File: src/rtl/logic_unit_arbiter_pkg.sv
// Shared constants for the two-requester logic-unit arbiter: op codes,
// FSM state encodings and the default datapath width.
package logic_unit_arbiter_pkg;

  localparam int DEF_WIDTH = 32;

  localparam logic [1:0] OP_NOR = 2'b00;
  localparam logic [1:0] OP_AND = 2'b01;
  localparam logic [1:0] OP_OR  = 2'b10;
  localparam logic [1:0] OP_XOR = 2'b11;

  typedef enum logic [1:0] {
    ST_IDLE = 2'b00,
    ST_EXEC = 2'b01,
    ST_RESP = 2'b10
  } state_t;

endpackage

File: src/rtl/logic_unit_arbiter_logic_unit.sv
// Combinational bitwise logic unit shared by both requesters.
// Result is exactly WIDTH bits with no carry or flags.
import logic_unit_arbiter_pkg::*;

module logic_unit #(
  parameter int WIDTH = DEF_WIDTH
) (
  input  logic [1:0]       op,
  input  logic [WIDTH-1:0] a,
  input  logic [WIDTH-1:0] b,
  output logic [WIDTH-1:0] y
);

  always_comb begin
    y = '0;
    unique case (op)
      OP_NOR:  y = ~(a | b);
      OP_AND:  y = a & b;
      OP_OR:   y = a | b;
      OP_XOR:  y = a ^ b;
      default: y = '0;
    endcase
  end

endmodule

File: src/rtl/logic_unit_arbiter.sv
// Two-requester arbiter in front of one shared logic unit: IDLE grants and
// latches a request, EXEC computes, RESP holds the result until consumed.
import logic_unit_arbiter_pkg::*;

module logic_unit_arbiter #(
  parameter int WIDTH = DEF_WIDTH
) (
  input  logic             clk,
  input  logic             rst,
  input  logic [1:0]       req_valid,
  input  logic [1:0]       req_op0,
  input  logic [1:0]       req_op1,
  input  logic [WIDTH-1:0] req_a0,
  input  logic [WIDTH-1:0] req_b0,
  input  logic [WIDTH-1:0] req_a1,
  input  logic [WIDTH-1:0] req_b1,
  output logic [1:0]       req_ready,
  output logic             rsp_valid,
  output logic             rsp_id,
  output logic [WIDTH-1:0] rsp_data,
  input  logic             rsp_ready
);

  state_t                 state;
  logic                   ptr;
  logic [1:0]             lat_op;
  logic [WIDTH-1:0]       lat_a;
  logic [WIDTH-1:0]       lat_b;
  logic                   lat_id;

  logic [1:0][1:0]        op_vec;
  logic [1:0][WIDTH-1:0]  a_vec;
  logic [1:0][WIDTH-1:0]  b_vec;
  logic                   gnt_vld;
  logic                   gid;
  logic                   accept;
  logic [WIDTH-1:0]       lu_y;

  assign op_vec = {req_op1, req_op0};
  assign a_vec  = {req_a1, req_a0};
  assign b_vec  = {req_b1, req_b0};

  // Grant only in IDLE and never while reset is asserted; ptr breaks ties.
  always_comb begin
    gnt_vld = 1'b0;
    gid     = 1'b0;
    if (!rst && state == ST_IDLE) begin
      unique case (req_valid)
        2'b01:   begin gnt_vld = 1'b1; gid = 1'b0; end
        2'b10:   begin gnt_vld = 1'b1; gid = 1'b1; end
        2'b11:   begin gnt_vld = 1'b1; gid = ptr;  end
        default: begin gnt_vld = 1'b0; gid = 1'b0; end
      endcase
    end
  end

  assign req_ready = gnt_vld ? (gid ? 2'b10 : 2'b01) : 2'b00;
  assign accept    = |(req_valid & req_ready);

  logic_unit #(.WIDTH(WIDTH)) u_lu (
    .op (lat_op),
    .a  (lat_a),
    .b  (lat_b),
    .y  (lu_y)
  );

  always_ff @(posedge clk) begin
    if (rst) begin
      state     <= ST_IDLE;
      ptr       <= 1'b0;
      lat_op    <= '0;
      lat_a     <= '0;
      lat_b     <= '0;
      lat_id    <= 1'b0;
      rsp_valid <= 1'b0;
      rsp_id    <= 1'b0;
      rsp_data  <= '0;
    end else begin
      unique case (state)
        ST_IDLE: begin
          if (accept) begin
            lat_op <= op_vec[gid];
            lat_a  <= a_vec[gid];
            lat_b  <= b_vec[gid];
            lat_id <= gid;
            ptr    <= ~gid;
            state  <= ST_EXEC;
          end
        end
        ST_EXEC: begin
          rsp_data  <= lu_y;
          rsp_id    <= lat_id;
          rsp_valid <= 1'b1;
          state     <= ST_RESP;
        end
        ST_RESP: begin
          if (rsp_ready) begin
            rsp_valid <= 1'b0;
            state     <= ST_IDLE;
          end
        end
        default: state <= ST_IDLE;
      endcase
    end
  end

endmodule

File: config.mk
export PLATFORM = ihp-sg13g2
export DESIGN_NAME = logic_unit_arbiter
export DESIGN_NICKNAME = d
export VERILOG_FILES = /design/src/rtl/logic_unit_arbiter_pkg.sv /design/src/rtl/logic_unit_arbiter_logic_unit.sv /design/src/rtl/logic_unit_arbiter.sv
export SDC_FILE = /design/constraint.sdc
export NUM_CORES = 1
export LEC_CHECK = 0
export BUFFER_PORTS_ARGS = -buffer_cell sg13g2_buf_2
export CAP_MARGIN = 5
export CORE_ASPECT_RATIO = 0.75
export CORE_UTILIZATION = 45
export DETAILED_ROUTE_END_ITERATION = 16
export MAX_ROUTING_LAYER = Metal4
export PLACE_DENSITY = 0.7
export SLEW_MARGIN = 5
export SYNTH_ARGS = -nofsm -noshare
export SYNTH_HDL_FRONTEND = slang
export SYNTH_SLANG_ARGS = --single-unit
File: constraint.sdc
create_clock -name clk -period 1.3 [get_ports clk]
set_input_delay 0.195 -clock clk [delete_from_list [all_inputs] [get_ports clk]]
set_output_delay 0.195 -clock clk [all_outputs]
set_load 0.01 [all_outputs]
==> summary.json, run 1 <==
{
  "combinational_family_with_the_most_area_after_synthesis": "compound AO/OA/AOI/OAI gates",
  "fin_crit_sh_pct": 93.1,
  "synthesis.area_per_instance_sq_um": 16.4,
  "grt_pass1_vias": 5721,
  "wl_per_cell_um": 25.5,
  "grt_max_degree": 17,
  "number_of_antenna_violations_at_the_first_check_in_global_routing": 0,
  "numCtsBuffers": 17,
  "critical_path_class": "flip-flop to output pin",
  "syn2layout_area_growth_pct": 30.6,
  "hold_slack_ns": 0.0536,
  "type_of_destination_of_the_critical_path": "output pin",
  "grt.overflow.total": 0,
  "failing_checks": "max-fanout violations",
  "final_antenna_net_count": 0,
  "synth.cell_area_sq_um": 10500,
  "die-height_um": 167,
  "critPathBufInv": 2,
  "crit_path_cell_trace": "nor3_2, and3_2, buf_8, buf_2",
  "critical_path.reg2reg.endpoint": "rsp_data[18]",
  "post_route_cells_drive_above_1_share_pct": 24.8,
  "die_x_um": 211,
  "max_clock_freq_ghz": 0.826,
  "synth_compound_gate_area_share_pct": 24.8,
  "drv_fanout": 1,
  "floorplan.initialDensity_pct": 46.3,
  "drt_pass1_iterations": 4,
  "netlist_instances": 637,
  "grt_setup_unrepaired": "no",
  "drc": 0,
  "synth.yosys.warnings": 1,
  "h-tree-depth": 4,
  "worst_clock_skew_ns": 0.00831,
  "worst_reg_to_reg_setup_slack_ns": 0.12,
  "hold_class": "primary input to flip-flop",
  "critical-path-top-delay-family": "simple AND/OR/NAND/NOR gates",
  "synth_seq_cells": 104,
  "total_power_mw": 8.97,
  "power_density_nw_per_um2": 657,
  "worstSetupStartpointType": "flip-flop",
  "synth_xor_area_share_pct": 0.555,
  "drt_iter0_drc": 371,
  "reg2regPathDepth": 6,
  "critical_path.max_stage_delay_ns": 0.21,
  "clock-root-buffer": "sg13g2_buf_8",
  "critical_path_arrival_ns": 1.02,
  "clkSlewWorstSetupHoldPaths_ns": 0.03,
  "synth.yosys.seq_area_share_pct": 48.7,
  "row_cnt": 34,
  "cp_slowest_cell": "sg13g2_dfrbpq_1",
  "clkLatencyLatePin_ns": 0.30,
  "well_tap_count": 0,
  "p_leak_nw": 637,
  "run_status": "complete, but fails checks",
  "yosys-mux-area-fraction_pct": 0.694,
  "globalplace.congestion": 0.681,
  "tritoncts": "done",
  "hold-path-endpoint": "lat_a[7]",
  "synth_simple_gate_area_share_pct": 16.4,
  "finalHoldViolCount": 0,
  "final_period_minus_worst_setup_slack_ns": 1.21,
  "max_slew_margin_pct": 92.0,
  "timing_worst_slew_pin_value_ns": 0.200,
  "finalSetupTns_ns": 0,
  "detail_route.vias_per_cell": 5.70,
  "wirelength_um": 24700,
  "design.portCount": 173,
  "hpwl_reported_at_the_end_of_detailed_placement_um": 20100,
  "cts.sink_count": 104,
  "worst-path-stages": 4,
  "nets": 1100,
  "r2r-start": "lat_op[0]",
  "pins_over_slew_limit": 0,
  "worst_hold_startpoint": "req_a0[7]",
  "critical_path_maximum_fanout": 8,
  "clockBufferDepth": 2,
  "maxCapViolCount": 0,
  "vdd.ir_drop.worst_v": 0.00965,
  "timing.critical_path.required_ns": 1.11,
  "fillCellCount": 1218,
  "core_region_area_sq_um": 22600,
  "floorplan.die_area_sq_um": 35200,
  "timing.hold.worst_path_depth": 3,
  "grt_usage_pct": 13.0,
  "yosysUniqueCellTypes": 27,
  "antennaDiodeCount": 0,
  "grt_first_pass_wirelength_um": 38300,
  "finalSetupViolations": 0,
  "yosys_most_used_dff": "sg13g2_dfrbpq_1",
  "port_buffers": 172,
  "routed-via-count": 5525
}
final cells by class:
class                   count  area (sq um)  area share (%)
tie cells                 104           755            5.53
multi-input cells         449          4430            32.5
flip-flops and latches    104          5100            37.3
repair buffers            257          2420            17.7
clock inverters             8          43.5           0.319
inverters                  30           163            1.20
clock buffers              17           749            5.49
how the worst max path moves through the flow:
stage	start	endpoint	slack (ns)
after floorplan	rst	req_ready[1]	0.34
after global placement	lat_op[0]	rsp_data[16]	0.15
after detailed placement	lat_op[0]	rsp_data[18]	0.09
after CTS	state[0]	req_ready[1]	0.001
after global routing	state[1]	req_ready[1]	0.002
final	state[1]	req_ready[1]	0.09
placed cells by master (no fill, tap or decap):
cell type,n
sg13g2_xor2_1,4
sg13g2_buf_1,50
sg13g2_buf_2,193
sg13g2_buf_16,16
sg13g2_nor2_1,31
sg13g2_nand2_1,141
sg13g2_nor3_1,2
sg13g2_a22oi_1,66
sg13g2_a21oi_2,10
sg13g2_nor3_2,1
sg13g2_nor2b_2,1
sg13g2_inv_1,38
sg13g2_mux2_1,4
sg13g2_nor2_2,1
sg13g2_and3_2,2
sg13g2_dfrbpq_2,1
sg13g2_o21ai_1,7
sg13g2_a21oi_1,50
sg13g2_tiehi,104
sg13g2_nor2b_1,33
sg13g2_or2_1,2
sg13g2_buf_4,3
sg13g2_nand2b_1,3
sg13g2_buf_8,12
sg13g2_a221oi_1,58
sg13g2_a21o_1,29
sg13g2_and2_1,4
sg13g2_dfrbpq_1,103
cells by family after synthesis:
logic type,count (synthesis)
simple gates,221
flops,104
other cells,1
xor+xnor,4
buf+inv,83
mux,4
compound gates,220
what timing repair did:
item,in CTS,in global routing
pin swaps,1,2
endpoints found under the setup margin,1,20
setup buffers,1,2
hold endpoints to repair,0,0
gates cloned,0,0
gates resized for setup,1,4
hold buffers,0,0
sequential cells by signal (all words and copies together), names as in the netlist:
register,count
lat_a,32
lat_b,32
lat_id,1
lat_op,2
ptr,1
rsp_data,32
rsp_id,1
rsp_valid,1
state,2
metrics by stage:
step	utilization, %	setup slack [ns]	area [sq um]	instances
global placement	56.8	0.146	12800	941
floorplan	-	0.335	11200	740
finish	60.5	0.0892	13700	969
CTS	60.4	0.00143	13600	967
detailed placement	56.8	0.0917	12800	941
global route	60.5	0.00167	13700	969
worst reg2reg max path: stages, from the launching register on:
cell and delay (ns):
sg13g2_dfrbpq_2 0.22, sg13g2_nor2b_2 0.14, sg13g2_buf_2 0.13, sg13g2_buf_2 0.16, sg13g2_a21oi_1 0.10, sg13g2_a21o_1 0.13
sg13g2_a221oi_1 0.15
power breakdown:
group	switching [mW]	internal, mW
Clock	0.963	1.86
Sequential	0.219	4.75
Combinational	0.614	0.557
Total	1.80	7.17
Yosys cell counts, types with 4 or more instances:
| cell | count | area (sq um) |
|---|---|---|
| sg13g2_dfrbpq_1 | 104 | 5090 |
| sg13g2_a22oi_1 | 66 | 716 |
| sg13g2_nand2_1 | 141 | 1020 |
| sg13g2_buf_2 | 15 | 136 |
| sg13g2_a21oi_2 | 10 | 145 |
| sg13g2_a21oi_1 | 50 | 454 |
| sg13g2_inv_1 | 30 | 163 |
| sg13g2_and2_1 | 4 | 36.3 |
| sg13g2_o21ai_1 | 7 | 63.5 |
| sg13g2_buf_8 | 11 | 259 |
| sg13g2_mux2_1 | 4 | 72.6 |
| sg13g2_nor2b_1 | 33 | 299 |
| sg13g2_buf_4 | 12 | 174 |
| sg13g2_buf_1 | 13 | 94.3 |
| sg13g2_a21o_1 | 29 | 368 |
| sg13g2_nor2_1 | 31 | 225 |
| sg13g2_a221oi_1 | 58 | 842 |
| sg13g2_xor2_1 | 4 | 58.1 |
metal layers:
| layer | wire length, um | GRT usage [%] |
|---|---|---|
| Metal5 | 0 | - |
| Metal4 | 592 | 0.226 |
| Metal3 | 11100 | 15.2 |
| Metal2 | 13000 | 22.9 |
Power figures use the tool's default switching activity.
==> inputs of run 2 (changes only) <==
==> constraint.sdc (replaced) <==
create_clock -name clk -period 1.3 [get_ports clk]
set_input_delay 0.26 -clock clk [delete_from_list [all_inputs] [get_ports clk]]
set_output_delay 0.26 -clock clk [all_outputs]
set_load 0.01 [all_outputs]
==> summary.json, run 2 (synthesis gave the netlist of run 1 again) <==
{
  "wire_length_on_metal2": {"value": 13100, "unit": "um", "change": "+1.2%"},
  "syn2layout_area_growth_pct": 30.2,
  "critical_path_arrival": {"value": 0.99, "unit": "ns", "change": "-0.03 ns"},
  "total_power": {"value": 8.93, "unit": "mW", "change": "-0.40%"},
  "postLayoutSetupSlackWorst": {"value": 0.0542, "unit": "ns", "change": "-0.0351 ns"},
  "critical_path_maximum_fanout": {"value": 8, "change": "unchanged"},
  "finalNonFillerCells": {"value": 973, "change": "+0.41%"},
  "timing.critical_path.required": {"value": 1.04, "unit": "ns", "change": "-0.07 ns"},
  "pre_cts_slack": {"value": 0.0190, "unit": "ns", "change": "-0.0727 ns"},
  "p_leak": {"value": 634, "unit": "nW", "change": "-0.54%"},
  "max_clock_freq": {"value": 0.803, "unit": "GHz", "change": "-2.8%"},
  "grt_setup_unrepaired": "yes",
  "max_slew_margin": {"value": 91.1, "unit": "%", "change": "-0.92 points"},
  "layout.cells.most_common": "sg13g2_buf_2",
  "critical_path_class": "flip-flop to output pin",
  "hold_class": "primary input to flip-flop",
  "core_region_area": {"value": 22600, "unit": "sq um", "change": "unchanged"},
  "tritoncts": "done",
  "pins_over_slew_limit": {"value": 0, "change": "unchanged"},
  "clkLatencyLatePin": {"value": 0.30, "unit": "ns", "change": "about the same"},
  "fillCellCount": {"value": 1244, "change": "+2.1%"},
  "drt_pass1_iterations": {"value": 5, "change": "+1"},
  "power_density": {"value": 656, "unit": "nW/um^2", "change": "about the same"},
  "clock-root-buffer": "sg13g2_buf_8",
  "detail_route.vias_per_cell": {"value": 5.84, "change": "+2.4%"},
  "failing_checks": "max-fanout violations",
  "worst_clock_skew": {"value": 0.00490, "unit": "ns", "change": "-0.00341 ns"},
  "grt.overflow.total": {"value": 0, "change": "unchanged"},
  "routed-via-count": {"value": 5681, "change": "+2.8%"},
  "floorplan.die_area": {"value": 35200, "unit": "sq um", "change": "unchanged"},
  "drv_fanout": {"value": 1, "change": "unchanged"},
  "area.sequential": {"value": 5100, "unit": "sq um", "change": "about the same"},
  "finalHoldViolCount": {"value": 0, "change": "unchanged"},
  "clockBufferDepth": {"value": 2, "change": "unchanged"},
  "wirelength": {"value": 25200, "unit": "um", "change": "+2.2%"},
  "hpwl_reported_at_the_end_of_detailed_placement": {"value": 20500, "unit": "um", "change": "+2.3%"},
  "maxCapViolCount": {"value": 0, "change": "unchanged"},
  "wl_per_cell": {"value": 25.9, "unit": "um", "change": "+1.8%"},
  "grt_usage": {"value": 13.1, "unit": "%", "change": "+0.13 points"},
  "reg2regPathDepth": {"value": 8, "change": "+2"},
  "floorplan.initialDensity": {"value": 46.3, "unit": "%", "change": "unchanged"},
  "final_antenna_net_count": {"value": 0, "change": "unchanged"},
  "worstSetupStartpointType": "flip-flop",
  "dpl.cell_count": {"value": 944, "change": "+0.32%"},
  "final_period_minus_worst_setup_slack": {"value": 1.25, "unit": "ns", "change": "+0.0351 ns"},
  "type_of_destination_of_the_critical_path": "output pin",
  "largestRegisters": "lat_a x32, lat_b x32, rsp_data x32",
  "metal4_wire_length": {"value": 947, "unit": "um", "change": "+60%"},
  "multiInputGateArea": {"value": 4430, "unit": "sq um", "change": "unchanged"},
  "timing.hold.worst_path_depth": {"value": 3, "change": "unchanged"},
  "fin_crit_sh": {"value": 95.8, "unit": "%", "change": "+2.7 points"},
  "row_cnt": {"value": 34, "change": "unchanged"},
  "design.portCount": {"value": 173, "change": "unchanged"},
  "die_x": {"value": 211, "unit": "um", "change": "unchanged"},
  "drc": {"value": 0, "change": "unchanged"},
  "cts.sink_count": {"value": 104, "change": "unchanged"},
  "grt_pass1_vias": {"value": 5880, "change": "+2.8%"},
  "die-height": {"value": 167, "unit": "um", "change": "unchanged"},
  "antennaDiodeCount": {"value": 0, "change": "unchanged"},
  "h-tree-depth": {"value": 4, "change": "unchanged"},
  "timing_worst_slew_pin_value": {"value": 0.224, "unit": "ns", "change": "+0.0231 ns"},
  "port_buffers": {"value": 172, "change": "unchanged"},
  "final_cell_area": {"value": 13600, "unit": "sq um", "change": "-0.35%"},
  "placed_cell_area": {"value": 12800, "unit": "sq um", "change": "-0.57%"},
  "layout.cells.most_common_list": "sg13g2_buf_2, sg13g2_nand2_1, sg13g2_tiehi, sg13g2_dfrbpq_1, sg13g2_a22oi_1",
  "finalSetupTns": {"value": 0, "unit": "ns", "change": "unchanged"},
  "clkSlewWorstSetupHoldPaths": {"value": 0.03, "unit": "ns", "change": "about the same"},
  "numCtsBuffers": {"value": 17, "change": "unchanged"},
  "drt_iter0_drc": {"value": 349, "change": "-5.9%"},
  "run_status": "complete, but fails checks",
  "number_of_antenna_violations_at_the_first_check_in_global_routing": {"value": 0, "change": "unchanged"},
  "grt_max_degree": {"value": 17, "change": "unchanged"},
  "vdd.ir_drop.worst": {"value": 0.0148, "unit": "V", "change": "+53%"},
  "globalplace.congestion": {"value": 0.676, "change": "-0.63%"},
  "well_tap_count": {"value": 0, "change": "unchanged"},
  "grt_first_pass_wirelength": {"value": 38900, "unit": "um", "change": "+1.6%"},
  "wl_metal3": {"value": 11100, "unit": "um", "change": "+0.35%"},
  "post_route_cells_drive_above_1_share": {"value": 24.2, "unit": "%", "change": "-0.62 points"},
  "nets": {"value": 1104, "change": "+0.36%"},
  "finalSetupViolations": {"value": 0, "change": "unchanged"}
}
## run 2: cell types whose count changed in the layout (fill, tap and decap cells not counted), sizes merged
cell	change
buf	+4
## run 2: routing by layer
metal / global-route usage, % / vias up / part of all wire (%)
Metal5: - / - / 0
Metal4: 0.0502 / 0 / 3.8
Metal3: 15.0 / 178 / 44
Metal2: 23.7 / 2581 / 52
Metal1: - / 2922 / -
## run 2: layout make-up
class | count | share of cell area (%)
sequential | 104 | 37.5
multi-input combinational | 449 | 32.6
timing repair buffer | 261 | 17.4
tie | 104 | 5.55
clock buffer | 17 | 5.51
inverter | 30 | 1.20
clock inverter | 8 | 0.320
## run 2: what timing repair did
item	CTS	global route
setup buffers	2	2
endpoints found under the setup margin	3	14
resized for setup	3	5
hold buffers	0	0
pin swaps	2	2
## run 2: critical path: stages, from the launching register on
cell,delay [ns]
sg13g2_dfrbpq_2,0.20
sg13g2_nor3_2,0.13
sg13g2_and3_2,0.18
sg13g2_buf_8,0.09
sg13g2_buf_2,0.08
## run 2: final timing paths
| kind | startpoint | endpoint | slack [ns] |
|---|---|---|---|
| setup / recovery | state[0] | req_ready[0] | 0.05 |
| hold / removal | req_a0[7] | lat_a[7] | 0.12 |
| setup reg to reg | state[0] | lat_a[6] | 0.07 |
| hold reg to reg | rsp_data[28] | rsp_data[28] | 0.28 |
## run 2: report_power, final
group	internal (mW)	switching (mW)
clock	1.86	0.941
sequential	4.76	0.220
combinational	0.542	0.613
total	7.16	1.77
## run 2: through the flow
stage          utilization (%)  hold WS (ns)
4_1_cts                   60.1        0.0990
3_3_place_gp              56.5         0.278
3_5_place_dp              56.5         0.278
5_1_grt                   60.3        0.0982
6_report                  60.3         0.121
2_1_floorplan                -         0.287
